--- src/rtl/cpu_ctrl_pkg.sv ---
// cpu_ctrl_pkg
// Shared definitions for the CPU control blocks. It holds the opcodes of the
// supported ISA subset, the multi-cycle FSM state encoding, the datapath
// select codes, and the packed control-word struct driven by the decoder.
//
// Optional feature macro: MULTICYCLE_CONTROL_ADDI_EN adds the ADDI states
// and makes OP_ADDI a legal opcode.
package cpu_ctrl_pkg;

  // Opcodes, IR[31:26]
  localparam logic [5:0] OP_R    = 6'b000000;
  localparam logic [5:0] OP_LW   = 6'b100011;
  localparam logic [5:0] OP_SW   = 6'b101011;
  localparam logic [5:0] OP_BEQ  = 6'b000100;
  localparam logic [5:0] OP_J    = 6'b000010;
  localparam logic [5:0] OP_ADDI = 6'b001000;

  // ALUop codes
  localparam logic [1:0] ALU_ADD   = 2'b00;
  localparam logic [1:0] ALU_SUB   = 2'b01;
  localparam logic [1:0] ALU_FUNCT = 2'b10;

  // PCSource codes
  localparam logic [1:0] PCS_ALU    = 2'b00;
  localparam logic [1:0] PCS_ALUOUT = 2'b01;
  localparam logic [1:0] PCS_JUMP   = 2'b10;

  // ALUSrcB codes
  localparam logic [1:0] SRCB_B      = 2'b00;
  localparam logic [1:0] SRCB_FOUR   = 2'b01;
  localparam logic [1:0] SRCB_IMM    = 2'b10;
  localparam logic [1:0] SRCB_IMM_SH = 2'b11;

  // Width of the encoding below; the top-level STATE_W must be at least this.
  localparam int STATE_ENC_W = 4;

  // Codes 10 and 11 stay reserved for ADDI even when the feature is off, so
  // the encoding of every other state does not move with the macro.
  typedef enum logic [STATE_ENC_W-1:0] {
    S_IF     = 4'd0,
    S_ID     = 4'd1,
    S_MEMADR = 4'd2,
    S_MEMRD  = 4'd3,
    S_MEMWB  = 4'd4,
    S_MEMWR  = 4'd5,
    S_EXE    = 4'd6,
    S_RWB    = 4'd7,
    S_BR     = 4'd8,
    S_JMP    = 4'd9
`ifdef MULTICYCLE_CONTROL_ADDI_EN
    ,
    S_ADDIEX = 4'd10,
    S_ADDIWB = 4'd11
`endif
  } state_t;

  // One cycle's worth of datapath control.
  typedef struct packed {
    logic       pc_write;
    logic       pc_write_cond;
    logic       i_or_d;
    logic       mem_read;
    logic       mem_write;
    logic       ir_write;
    logic       mem_to_reg;
    logic [1:0] pc_source;
    logic [1:0] alu_op;
    logic       alu_src_a;
    logic [1:0] alu_src_b;
    logic       reg_write;
    logic       reg_dst;
    logic       retire;
    logic       illegal_op;
  } ctrl_t;

  // True for every opcode the control FSM knows how to sequence.
  function automatic logic op_supported(input logic [5:0] op);
    logic ok;
    ok = (op == OP_R) || (op == OP_LW) || (op == OP_SW) ||
         (op == OP_BEQ) || (op == OP_J);
`ifdef MULTICYCLE_CONTROL_ADDI_EN
    ok = ok || (op == OP_ADDI);
`endif
    return ok;
  endfunction

endpackage

--- src/rtl/multicycle_control_decode.sv ---
// multicycle_control_decode
// Combinational state-to-control decoder for the multi-cycle CPU control.
// The outputs are Moore (a function of state only), except for the IF
// IRWrite/PCWrite and MEMWR retire terms, which follow mem_ready, and the
// ID illegal_op flag, which follows op.
//
// Ports:
//   state     in   current FSM state (may hold an unused encoding)
//   op        in   opcode, used only for the illegal_op flag in ID
//   mem_ready in   effective memory-ready (already forced high when the
//                  handshake is disabled)
//   ctrl      out  control word for this cycle
//
// Optional feature macro: MULTICYCLE_CONTROL_ADDI_EN (ADDIEX/ADDIWB decode).
module multicycle_control_decode
  import cpu_ctrl_pkg::*;
(
  input  state_t     state,
  input  logic [5:0] op,
  input  logic       mem_ready,
  output ctrl_t      ctrl
);

  // Everything defaults to 0, so each state lists only what it asserts and
  // unused encodings fall through to an all-zero control word.
  always_comb begin
    ctrl = '0;
    case (state)
      S_IF: begin
        ctrl.mem_read  = 1'b1;
        ctrl.i_or_d    = 1'b0;
        ctrl.alu_src_a = 1'b0;
        ctrl.alu_src_b = SRCB_FOUR;
        ctrl.alu_op    = ALU_ADD;
        ctrl.pc_source = PCS_ALU;
        ctrl.ir_write  = mem_ready;
        ctrl.pc_write  = mem_ready;
      end
      S_ID: begin
        // ALU precomputes the branch target while the opcode is decoded.
        ctrl.alu_src_a  = 1'b0;
        ctrl.alu_src_b  = SRCB_IMM_SH;
        ctrl.alu_op     = ALU_ADD;
        ctrl.illegal_op = ~op_supported(op);
      end
      S_MEMADR: begin
        ctrl.alu_src_a = 1'b1;
        ctrl.alu_src_b = SRCB_IMM;
        ctrl.alu_op    = ALU_ADD;
      end
      S_MEMRD: begin
        ctrl.mem_read = 1'b1;
        ctrl.i_or_d   = 1'b1;
      end
      S_MEMWB: begin
        ctrl.reg_write  = 1'b1;
        ctrl.mem_to_reg = 1'b1;
        ctrl.reg_dst    = 1'b0;
        ctrl.retire     = 1'b1;
      end
      S_MEMWR: begin
        // The store retires in whichever cycle memory accepts it.
        ctrl.mem_write = 1'b1;
        ctrl.i_or_d    = 1'b1;
        ctrl.retire    = mem_ready;
      end
      S_EXE: begin
        ctrl.alu_src_a = 1'b1;
        ctrl.alu_src_b = SRCB_B;
        ctrl.alu_op    = ALU_FUNCT;
      end
      S_RWB: begin
        ctrl.reg_write  = 1'b1;
        ctrl.reg_dst    = 1'b1;
        ctrl.mem_to_reg = 1'b0;
        ctrl.retire     = 1'b1;
      end
      S_BR: begin
        ctrl.alu_src_a     = 1'b1;
        ctrl.alu_src_b     = SRCB_B;
        ctrl.alu_op        = ALU_SUB;
        ctrl.pc_write_cond = 1'b1;
        ctrl.pc_source     = PCS_ALUOUT;
        ctrl.retire        = 1'b1;
      end
      S_JMP: begin
        ctrl.pc_write  = 1'b1;
        ctrl.pc_source = PCS_JUMP;
        ctrl.retire    = 1'b1;
      end
`ifdef MULTICYCLE_CONTROL_ADDI_EN
      S_ADDIEX: begin
        ctrl.alu_src_a = 1'b1;
        ctrl.alu_src_b = SRCB_IMM;
        ctrl.alu_op    = ALU_ADD;
      end
      S_ADDIWB: begin
        ctrl.reg_write  = 1'b1;
        ctrl.reg_dst    = 1'b0;
        ctrl.mem_to_reg = 1'b0;
        ctrl.retire     = 1'b1;
      end
`endif
      default: ctrl = '0;
    endcase
  end

endmodule

--- src/rtl/multicycle_control.sv ---
// multicycle_control
// Multi-cycle control FSM for a shared-memory, shared-ALU CPU datapath.
// Sequences R-type, LW, SW, BEQ and J through IF/ID/execute/memory/writeback
// and issues every datapath enable and mux select each cycle.
//
// Parameters:
//   MEM_HANDSHAKE  1: memory states wait for mem_ready; 0: mem_ready ignored
//   STATE_W        width of the debug state port (>= 4)
//
// Ports:
//   clk, rst       rising-edge clock, asynchronous active-high reset
//   OP             opcode IR[31:26]
//   mem_ready      memory access complete this cycle
//   PCWrite .. RegDst   datapath enables and mux selects
//   retire         pulse in the final state of each instruction
//   illegal_op     pulse in ID for an unsupported opcode
//   state          current state, for debug
//
// Optional feature macro: MULTICYCLE_CONTROL_ADDI_EN adds ADDI support.
module multicycle_control
  import cpu_ctrl_pkg::*;
#(
  parameter int unsigned MEM_HANDSHAKE = 1,
  parameter int unsigned STATE_W       = 4
) (
  input  logic               clk,
  input  logic               rst,
  input  logic [5:0]         OP,
  input  logic               mem_ready,
  output logic               PCWrite,
  output logic               PCWriteCond,
  output logic               IorD,
  output logic               MemRead,
  output logic               MemWrite,
  output logic               IRWrite,
  output logic               MemtoReg,
  output logic [1:0]         PCSource,
  output logic [1:0]         ALUop,
  output logic               ALUSrcA,
  output logic [1:0]         ALUSrcB,
  output logic               RegWrite,
  output logic               RegDst,
  output logic               retire,
  output logic               illegal_op,
  output logic [STATE_W-1:0] state
);

  state_t state_q;
  state_t state_d;
  logic   mem_rdy;
  ctrl_t  ctrl_raw;
  ctrl_t  ctrl;

  // With the handshake disabled every memory access completes in one cycle.
  assign mem_rdy = (MEM_HANDSHAKE != 0) ? mem_ready : 1'b1;

  // State register; reset aborts any instruction in flight and refetches.
  always_ff @(posedge clk or posedge rst) begin
    if (rst) begin
      state_q <= S_IF;
    end else begin
      state_q <= state_d;
    end
  end

  // Next-state logic. mem_ready only matters in IF, MEMRD and MEMWR; any
  // unused encoding returns to IF through the default.
  always_comb begin
    state_d = S_IF;
    case (state_q)
      S_IF:     state_d = mem_rdy ? S_ID : S_IF;
      S_ID: begin
        case (OP)
          OP_R:         state_d = S_EXE;
          OP_LW, OP_SW: state_d = S_MEMADR;
          OP_BEQ:       state_d = S_BR;
          OP_J:         state_d = S_JMP;
`ifdef MULTICYCLE_CONTROL_ADDI_EN
          OP_ADDI:      state_d = S_ADDIEX;
`endif
          default:      state_d = S_IF;
        endcase
      end
      S_MEMADR: state_d = (OP == OP_LW) ? S_MEMRD : S_MEMWR;
      S_MEMRD:  state_d = mem_rdy ? S_MEMWB : S_MEMRD;
      S_MEMWB:  state_d = S_IF;
      S_MEMWR:  state_d = mem_rdy ? S_IF : S_MEMWR;
      S_EXE:    state_d = S_RWB;
      S_RWB:    state_d = S_IF;
      S_BR:     state_d = S_IF;
      S_JMP:    state_d = S_IF;
`ifdef MULTICYCLE_CONTROL_ADDI_EN
      S_ADDIEX: state_d = S_ADDIWB;
      S_ADDIWB: state_d = S_IF;
`endif
      default:  state_d = S_IF;
    endcase
  end

  multicycle_control_decode u_decode (
    .state     (state_q),
    .op        (OP),
    .mem_ready (mem_rdy),
    .ctrl      (ctrl_raw)
  );

  // The state register already reads IF during reset, but IF itself drives
  // MemRead (and possibly PCWrite), so the control word is masked directly.
  always_comb begin
    ctrl = rst ? '0 : ctrl_raw;
  end

  assign PCWrite     = ctrl.pc_write;
  assign PCWriteCond = ctrl.pc_write_cond;
  assign IorD        = ctrl.i_or_d;
  assign MemRead     = ctrl.mem_read;
  assign MemWrite    = ctrl.mem_write;
  assign IRWrite     = ctrl.ir_write;
  assign MemtoReg    = ctrl.mem_to_reg;
  assign PCSource    = ctrl.pc_source;
  assign ALUop       = ctrl.alu_op;
  assign ALUSrcA     = ctrl.alu_src_a;
  assign ALUSrcB     = ctrl.alu_src_b;
  assign RegWrite    = ctrl.reg_write;
  assign RegDst      = ctrl.reg_dst;
  assign retire      = ctrl.retire;
  assign illegal_op  = ctrl.illegal_op;
  assign state       = STATE_W'(state_q);

endmodule

--- config.mk ---
export PLATFORM = ihp-sg13g2
export DESIGN_NAME = multicycle_control
export DESIGN_NICKNAME = d
export VERILOG_FILES = /design/src/rtl/cpu_ctrl_pkg.sv /design/src/rtl/multicycle_control_decode.sv /design/src/rtl/multicycle_control.sv
export SDC_FILE = /design/constraint.sdc
export NUM_CORES = 1
export LEC_CHECK = 0
export BUFFER_PORTS_ARGS = -buffer_cell sg13g2_buf_2
export CAP_MARGIN = 20
export CORE_AREA = 18 18 81 84
export DETAILED_ROUTE_END_ITERATION = 16
export DIE_AREA = 0 0 99 102
export PLACE_DENSITY = 0.45
export SYNTH_ARGS = -nofsm -noshare
export SYNTH_HDL_FRONTEND = slang
export SYNTH_SLANG_ARGS = --single-unit
--- constraint.sdc ---
create_clock -name clk -period 0.8 [get_ports clk]
set_input_delay 0.12 -clock clk [delete_from_list [all_inputs] [get_ports clk]]
set_output_delay 0.12 -clock clk [all_outputs]
set_load 0.01 [all_outputs]
==> qor.yml, run 1 <==
numCtsBuffers: 3
violations: "setup timing"
placed_area_mm2: 0.00145
routed-wl-metal3_um: 1190
num_rows: 17
fin_worst_skew_ns: 0.00658
die_x_um: 99
design.die.area_mm2: 0.0101
seqPwrFrac_pct: 41.9
largest_register_ffs: 4
cp_top_family: "buffers and inverters"
wl_per_cell_um: 20.1
rsz0062_at_grt: "yes"
portBuffers: 30
cp_cell_sequence: "buf_2 > nor2_2 > buf_2 > and4_1 > buf_2"
critical_path_class: "reg2out"
combPwrFrac_pct: 38.1
cp_max_fo: 6
place_ws_ns: -0.0926
start_kind: "flop"
antenna_found_initial: 0
drtAntennaViolNets: 0
leakage_uw: 0.146
yosys_warnings: 1
total_power_uw: 703
ctsHoldBuffers: 0
grt_start_max_net_pins: 9
required_ns: 0.68
fin_ws_ns: -0.151
core-area_mm2: 0.00401
drive_gt1_share_pct: 47.1
fanout_violations: 0
drt-metal2-wl_um: 1910
pwr-share-clk_pct: 20.1
gp_congestion: 0.519
metal4_length_um: 61
synth_area_per_cell_um2: 11.9
area_delta_synth_final_pct: 84.0
slew_violations: 0
cp_num_buf_inv: 3
synth_cell_types: 29
start_util_pct: 23.7
cts_buffer_depth: 2
synth.net_count: 89
swShare_pct: 26.9
synth_area_um2: 951
setup-violations-final: 21
drt_pass1_iterations: 4
post-route-period-util_pct: 119
yosysTopAreaCell: "dfrbpq_1"
p_switching_uw: 189
nNetsFinal: 167
netlist.area_leader.share_pct: 20.6
p_per_area_mw_per_mm2: 402
cts_tree: "built"
synth_area_leaders: "dfrbpq_1, nor2_1, nor3_1"
clk_pin_slew_ns: 0.04
p_int_uw: 514
hold_violations: 0
tap_cells: 0
status: "finished with violations"
ir_drop_mv: 4.11
worstPathArrival_ns: 0.83
path_common_cell: "buf_2"
cap_violations: 0
end_kind: "output port"
design_area_mm2: 0.00175
relSlewSlack_pct: 93.6
initialDrtViolationCount: 31
dp_hpwl_um: 2410
grtUsageTotal_pct: 4.60
dieHeight_um: 102
gr-total-overflow: 0
yosysSeqAreaShare_pct: 20.6
stdcell_count: 157
tightest_slew_ns: 0.160
drc: 0
cts_htree_levels: 1
max_clock_freq_mhz: 1050
fillers: 287
hp-class: "in2reg"
place_inst: 143
ys_ff_latch: 4
critPathSlowestCell: "dfrbpq_2"
ioPinCount: 31
n_antenna_cell: 0
detail_route.vias_per_cell: 5.09
grt_pass1_wl_um: 5120
synthCells: 80
grt_pass1_vias: 849
routed_wl_um: 3160
clk_latency_ns: 0.14
vias: 799
cts.sinks: 4
root_buffer: "buf_2"
critPathMaxStageDelay_ns: 0.21
min_period_ns: 0.951
## placed cells by master, fill, tap and decap left out, drive strengths merged, types with 2 or more instances in the layout
master,n
nor4,7
nor2,10
nor2b,6
o21ai,5
a22oi,2
a21oi,4
buf,84
and2,2
and3,2
nand2,5
nand2b,4
a21o,2
inv,3
dfrbpq,4
nor3,8
## power groups by stage
stage                     registers [uW]  clock network, uW  logic [uW]
final                                294                141         267
after detailed placement             295                  0         206
after floorplan                      292                  0         114
after global placement               295                  0         205
after CTS                            294                143         241
after global routing                 295                159         297
## repair_timing
item	CTS	global route
pin swaps	6	8
setup endpoints to repair	21	23
gates resized for setup	24	14
setup buffers	11	5
## cells in the mapped netlist (all sizes together)
cell	n
xor2	1
nand2b	4
dfrbpq	4
a21oi	4
o21ai	5
a221oi	1
a22oi	2
nor3	8
inv	3
and4	1
nor2b	6
and2	2
or2	1
nand4	1
buf	7
nand3	1
mux2	1
nor4	7
nand2	5
xnor2	1
nor2	10
a21o	2
and3	2
nand3b	1
## worst register-to-register path, stage by stage, from the launching register on
cell and delay, ns:
dfrbpq_2 0.21, buf_1 0.07, buf_2 0.08, buf_8 0.08
nand3b_1 0.10, o21ai_1 0.05, a21oi_1 0.08, o21ai_1 0.09
## area by class of cell
| type | count | area, um2 | area share [%] |
|---|---|---|---|
| Multi-Input combinational cell | 66 | 769 | 44.0 |
| Clock buffer | 4 | 34.5 | 1.97 |
| Sequential cell | 4 | 203 | 11.6 |
| Timing Repair Buffer | 80 | 720 | 41.2 |
| Inverter | 3 | 21.8 | 1.24 |
## through the flow
stage	utilization, %	hold slack (ns)	TNS [ns]
2_1_floorplan	-	0.236	-0.0685
3_3_place_gp	36.2	0.389	-0.619
3_5_place_dp	36.2	0.387	-0.703
4_1_cts	41.3	0.241	-2.40
5_1_grt	43.6	0.254	-3.88
6_report	43.6	0.244	-2.34
## kinds of logic (layout without fill, tap and decap cells)
group	Yosys count	after routing	synth area share [%]
flops	4	4	20.6
xor+xnor	2	2	3.05
buf+inv	10	87	10.5
simple gates	49	49	48.9
compound gates	14	14	15.1
mux	1	1	1.91
## metal layers
layer   up-vias  GRT usage (%)  part of all wire, %
Metal4        0              0                  1.9
Metal3       18           6.28                   38
Metal2      342           12.8                   60
Metal1      439              -                    -
Metal5        -              0                    0
## final timing paths
kind	startpoint	end	slack, ns	cells past startpoint
max	state[3]	RegDst	-0.15	5
min reg2reg	state[3]	state[0]	0.46	2
min in group asynchronous	rst	state[2]	0.38	3
max reg2reg	state[2]	state[2]	-0.10	7
max in group asynchronous	rst	state[3]	0.39	3
min	OP[4]	state[1]	0.24	4
Note: power is estimated with default switching activity, not from simulation.
==> run 2: changes to the inputs <==
PLACE_DENSITY = 0.43   (was 0.45)
clock period = 1 ns   (was 0.8 ns; I/O delays follow)
==> run 2 against run 1 <==
The flow now finishes without violations. Sequential cell count unchanged. Clock skew shrank 0.0058 ns. Via count fell by 11%. First-iteration DRC count is 13% lower. Die area unchanged. Cell count decreased by 18%. Critical endpoint is now retire. Largest cell class unchanged. Largest power group unchanged. Highest routed layer unchanged.
==> qor.yml, run 2 (synthesized netlist as in run 1, its figures left out) <==
gr-total-overflow: 0  # unchanged
leakage_uw: 0.162  # +11%
num_rows: 17  # unchanged
crit_path_end: "retire"
root_buffer: "buf_2"
startpoint: "state[3]"
grt_pass1_wl_um: 4590  # -10%
reg2reg_to: "state[0]"
wl_per_cell_um: 22.9  # +14%
path_depth: 5  # unchanged
core-area_mm2: 0.00401  # unchanged
numCtsBuffers: 3  # unchanged
tightest_slew_ns: 0.143  # -0.0169 ns
worstPathArrival_ns: 0.84  # about the same
fillers: 280  # -2.4%
clk_latency_ns: 0.13  # about the same
routed_wl_um: 2950  # -6.6%
drtAntennaViolNets: 0  # unchanged
grtUsageTotal_pct: 4.07  # -0.53 points
layout_commonest_cell: "buf_2"
start_kind: "flop"
hold_violations: 0  # unchanged
placed_area_mm2: 0.00124  # -15%
min_path_cells: 3  # -1
cp_top_family: "flip-flops"
end_kind: "output port"
design_area_mm2: 0.00151  # -14%
grt_pass1_vias: 747  # -12%
grt_start_max_net_pins: 9  # unchanged
path_common_cell: "buf_2"
cts_buffer_depth: 2  # unchanged
drt_pass1_iterations: 4  # unchanged
die_x_um: 99  # unchanged
required_ns: 0.85  # +0.17 ns
cap_violations: 0  # unchanged
status: "complete, no violations"
portBuffers: 30  # unchanged
dieHeight_um: 102  # unchanged
dp_hpwl_um: 2230  # -7.3%
reg2reg_depth: 5  # -2
critPathMaxStageDelay_ns: 0.22  # about the same
fin_tns_setup_ns: 0  # +2.34 ns
cts_htree_levels: 1  # unchanged
ir_drop_mv: 1.38  # -66%
critical_path_class: "reg2out"
hp-class: "in2reg"
p_per_area_mw_per_mm2: 342  # -15%
place_ws_ns: 0.0544  # +0.147 ns
ioPinCount: 31  # unchanged
r2r_setup_slack_ns: 0.07  # +0.17 ns
setup-violations-final: 0  # -100%
place_inst: 116  # -19%
final_cell_mix: "buf_2, buf_1, nor2_1"
area_delta_synth_final_pct: 59.0
cts.sinks: 4  # unchanged
clk_pin_slew_ns: 0.03  # about the same
fin_worst_skew_ns: 0.000749  # -0.00583 ns
min_period_ns: 0.990
stdcell_count: 129  # -18%
relSlewSlack_pct: 94.3  # +0.68 points
cp_max_fo: 7  # +1
cts_tree: "built"
worstHoldStart: "OP[4]"
cp_num_buf_inv: 2  # -1
post-route-period-util_pct: 99.0
nNetsFinal: 140  # -16%
fin_ws_ns: 0.00958  # +0.160 ns
slew_violations: 0  # unchanged
design.die.area_mm2: 0.0101  # unchanged
drc: 0  # unchanged
gp_congestion: 0.489  # -5.8%
r2r_start: "state[0]"
rsz0062_at_grt: "yes"
detail_route.vias_per_cell: 5.51  # +8.3%
start_util_pct: 23.7  # unchanged
tap_cells: 0  # unchanged
cp_cell_sequence: "buf_2 > nor2b_2 > nand3_1 > a21oi_2 > buf_2"
largest_register_ffs: 4  # unchanged
ctsHoldBuffers: 0  # unchanged
fanout_violations: 0  # unchanged
vias: 711  # -11%
drive_gt1_share_pct: 53.5  # +6.4 points
n_antenna_cell: 0  # unchanged
antenna_found_initial: 0  # unchanged
max_clock_freq_mhz: 1010
initialDrtViolationCount: 27  # -13%
critPathSlowestCell: "dfrbpq_2"
run 2: cell count changes in the layout (fill, tap and decap cells not counted), moves of 3 or more:
| cell | delta |
|---|---|
| buf_2 | -5 |
| buf_1 | -23 |
| buf_4 | +3 |
| buf_8 | -3 |
run 2: worst min-delay path, cell delays in order:
cell	delay (ns)
buf_2	0.08
nor4_2	0.05
nor2b_1	0.07
run 2: final cells by class:
cell class	count	area [um2]	area share [%]
timing repair buffer	53	488	32.3
clock buffer	3	27.2	1.80
sequential	4	203	13.4
inverter	3	16.3	1.08
multi-input combinational	66	777	51.4
run 2: worst min-delay path by stage:
stage | endpoint | slack (ns)
after CTS | state[3] | 0.25
after floorplan | state[0] | 0.27
after global placement | state[2] | 0.36
after global routing | state[3] | 0.25
after detailed placement | state[2] | 0.36
final | state[3] | 0.25
run 2: metrics by stage:
step	hold WS, ns	utilization, %	power, uW
floorplan	0.267	-	323
global placement	0.364	30.8	377
detailed placement	0.363	30.8	376
CTS	0.249	33.6	499
global route	0.250	37.7	550
finish	0.248	37.7	517
run 2: per-layer routing:
layer / wire, um / vias to the layer above / global-route usage [%]
Metal1: - / 387 / -
Metal2: 1810 / 318 / 10.8
Metal3: 1120 / 6 / 5.95
Metal4: 24 / 0 / 0
Metal5: 0 / - / 0
run 2: where the power goes:
part           switching (uW)  internal [uW]
clock network            38.5           58.4
registers                9.82            228
logic                    91.6           91.1
total                     140            377
run 2: timing repair:
action,CTS,global route
endpoints found under the setup margin,17,21
pin swaps,0,5
setup buffers,3,8
gates resized for setup,13,22
==> run 3: changes to the inputs <==
MAX_ROUTING_LAYER = Metal4   (was default)
==> run 3 against run 2 <==
Sequential power barely moved. First-iteration DRC count rose by 26%. Sequential cell count did not move. Critical endpoint unchanged.
==> qor.yml, run 3 (synthesized netlist as in run 1, its figures left out) <==
p_int_uw: 377  # about the same
pwr-share-clk_pct: 18.8  # about the same
num_rows: 17  # unchanged
gr-total-overflow: 0  # unchanged
path_common_cell: "buf_2"
fin_tns_setup_ns: 0  # unchanged
final_cell_mix: "buf_2, buf_1, nor2_1"
reg2reg_depth: 5  # unchanged
clk_latency_ns: 0.13  # about the same
stdcell_count: 129  # unchanged
dieHeight_um: 102  # unchanged
tightest_slew_ns: 0.144  # +0.000986 ns
fanout_violations: 0  # unchanged
die_x_um: 99  # unchanged
swShare_pct: 26.8  # -0.22 points
leakage_uw: 0.162  # unchanged
cap_violations: 0  # unchanged
post-route-period-util_pct: 99.6  # +0.55 points
n_antenna_cell: 0  # unchanged
worstHoldStart: "OP[4]"
cts_htree_levels: 1  # unchanged
critPathSlowestCell: "dfrbpq_2"
cts_buffer_depth: 2  # unchanged
drive_gt1_share_pct: 53.5  # unchanged
hold_violations: 0  # unchanged
grt_pass1_vias: 757  # +1.3%
hold_end: "state[3]"
tap_cells: 0  # unchanged
hp-class: "in2reg"
grt_pass1_wl_um: 4560  # -0.63%
design.die.area_mm2: 0.0101  # unchanged
p_per_area_mw_per_mm2: 341  # -0.31%
grtUsageTotal_pct: 5.59  # +1.5 points
rsz0062_at_grt: "yes"
vias: 721  # +1.4%
utilization_pct: 37.7  # unchanged
cp_max_fo: 7  # unchanged
seqPwrFrac_pct: 46.1  # +0.2 points
reg2reg_to: "state[0]"
root_buffer: "buf_2"
place_inst: 116  # unchanged
end_kind: "output port"
fin_worst_skew_ns: 0.000384  # -0.000366 ns
min_path_cells: 3  # unchanged
start_kind: "flop"
status: "complete, no violations"
detail_route.vias_per_cell: 5.59  # +1.4%
nNetsFinal: 140  # unchanged
r2r_start: "state[0]"
hold-worst-slack_ns: 0.249  # +0.000117 ns
layout_commonest_cell: "buf_2"
cp_cell_sequence: "buf_2 > nor2b_2 > nand3_1 > a21oi_2 > buf_2"
antenna_found_initial: 0  # unchanged
drc: 0  # unchanged
worstPathArrival_ns: 0.85  # about the same
grt_start_max_net_pins: 9  # unchanged
cts_tree: "built"
gp_congestion: 0.606  # +24%
largest_register_ffs: 4  # unchanged
core-area_mm2: 0.00401  # unchanged
drt-metal2-wl_um: 1750  # -3.1%
p_switching_uw: 138  # -1.1%
drt_pass1_iterations: 4  # unchanged
slew_violations: 0  # unchanged
total_power_uw: 516  # -0.31%
required_ns: 0.85  # about the same
routed-wl-metal3_um: 1110  # -0.18%
relSlewSlack_pct: 94.2  # about the same
critical_path_class: "reg2out"
metal4_length_um: 73  # +200%
initialDrtViolationCount: 34  # +26%
area_delta_synth_final_pct: 59.0  # unchanged
critPathMaxStageDelay_ns: 0.22  # about the same
ctsHoldBuffers: 0  # unchanged
dp_hpwl_um: 2230  # unchanged
clk_pin_slew_ns: 0.03  # about the same
portBuffers: 30  # unchanged
routed_wl_um: 2940  # -0.31%
start_util_pct: 23.7  # unchanged
r2r_setup_slack_ns: 0.08  # about the same
min_period_ns: 0.996  # +0.00551 ns
wl_per_cell_um: 22.8  # -0.31%
combPwrFrac_pct: 35.1  # -0.2 points
ir_drop_mv: 1.38  # about the same
numCtsBuffers: 3  # unchanged
ioPinCount: 31  # unchanged
setup-violations-final: 0  # unchanged
max_clock_freq_mhz: 1000  # -0.55%
cts.sinks: 4  # unchanged
drtAntennaViolNets: 0  # unchanged
==> run 3: cell counts in the layout (fill, tap and decap cells not counted) <==
No cell type changed its count.
==> run 3: power groups by stage <==
stage,Combinational [uW],Clock (uW),Sequential [uW]
floorplan,90.3,0,233
CTS,161,101,237
global placement,141,0,237
global route,201,110,239
detailed placement,139,0,236
finish,181,96.9,238
==> run 3: worst max path at each step <==
stage / slack, ns / startpoint / to / cells after the start
finish: 0.004 / state[3] / retire / 5
global route: -0.04 / state[0] / PCWrite / 5
CTS: 0.007 / state[1] / ALUSrcB[0] / 3
detailed placement: 0.05 / state[3] / MemtoReg / 5
global placement: 0.06 / state[0] / retire / 5
floorplan: 0.02 / state[3] / ALUop[0] / 4
==> run 3: stage by stage <==
step                      worst slack (ns)  cell area [um2]
after floorplan                     0.0162              951
after global placement              0.0617             1240
after detailed placement            0.0544             1240
after CTS                          0.00660             1350
after global routing               -0.0385             1510
final                              0.00407             1510
==> run 3: final cells by class <==
cell class,count,area [um2]
clock buffers,3,27.2
fillers,280,2500
multi-input cells,66,777
repair buffers,53,488
inverters,3,16.3
flip-flops and latches,4,203
==> run 3: per-layer routing <==
metal	vias up	track usage (%)	share of wire [%]
Metal1	386	-	-
Metal2	317	10.7	60
Metal3	18	5.95	38
Metal4	0	0	2.5
Metal5	-	-	0
==> run 3: critical path: cells and delay by family (launching register included) <==
kind	cells	cell delay (ns)
buffers and inverters	2	0.20
AND/OR/NAND/NOR	2	0.20
flip-flops	1	0.22
AO/OA/AOI/OAI	1	0.09
==> run 3: repair_timing <==
| action | in CTS | in global routing |
|---|---|---|
| endpoints found under the hold margin | 0 | 0 |
| resized for setup | 13 | 22 |
| pin swaps | 0 | 5 |
| endpoints found under the setup margin | 17 | 21 |
| setup buffers | 3 | 8 |
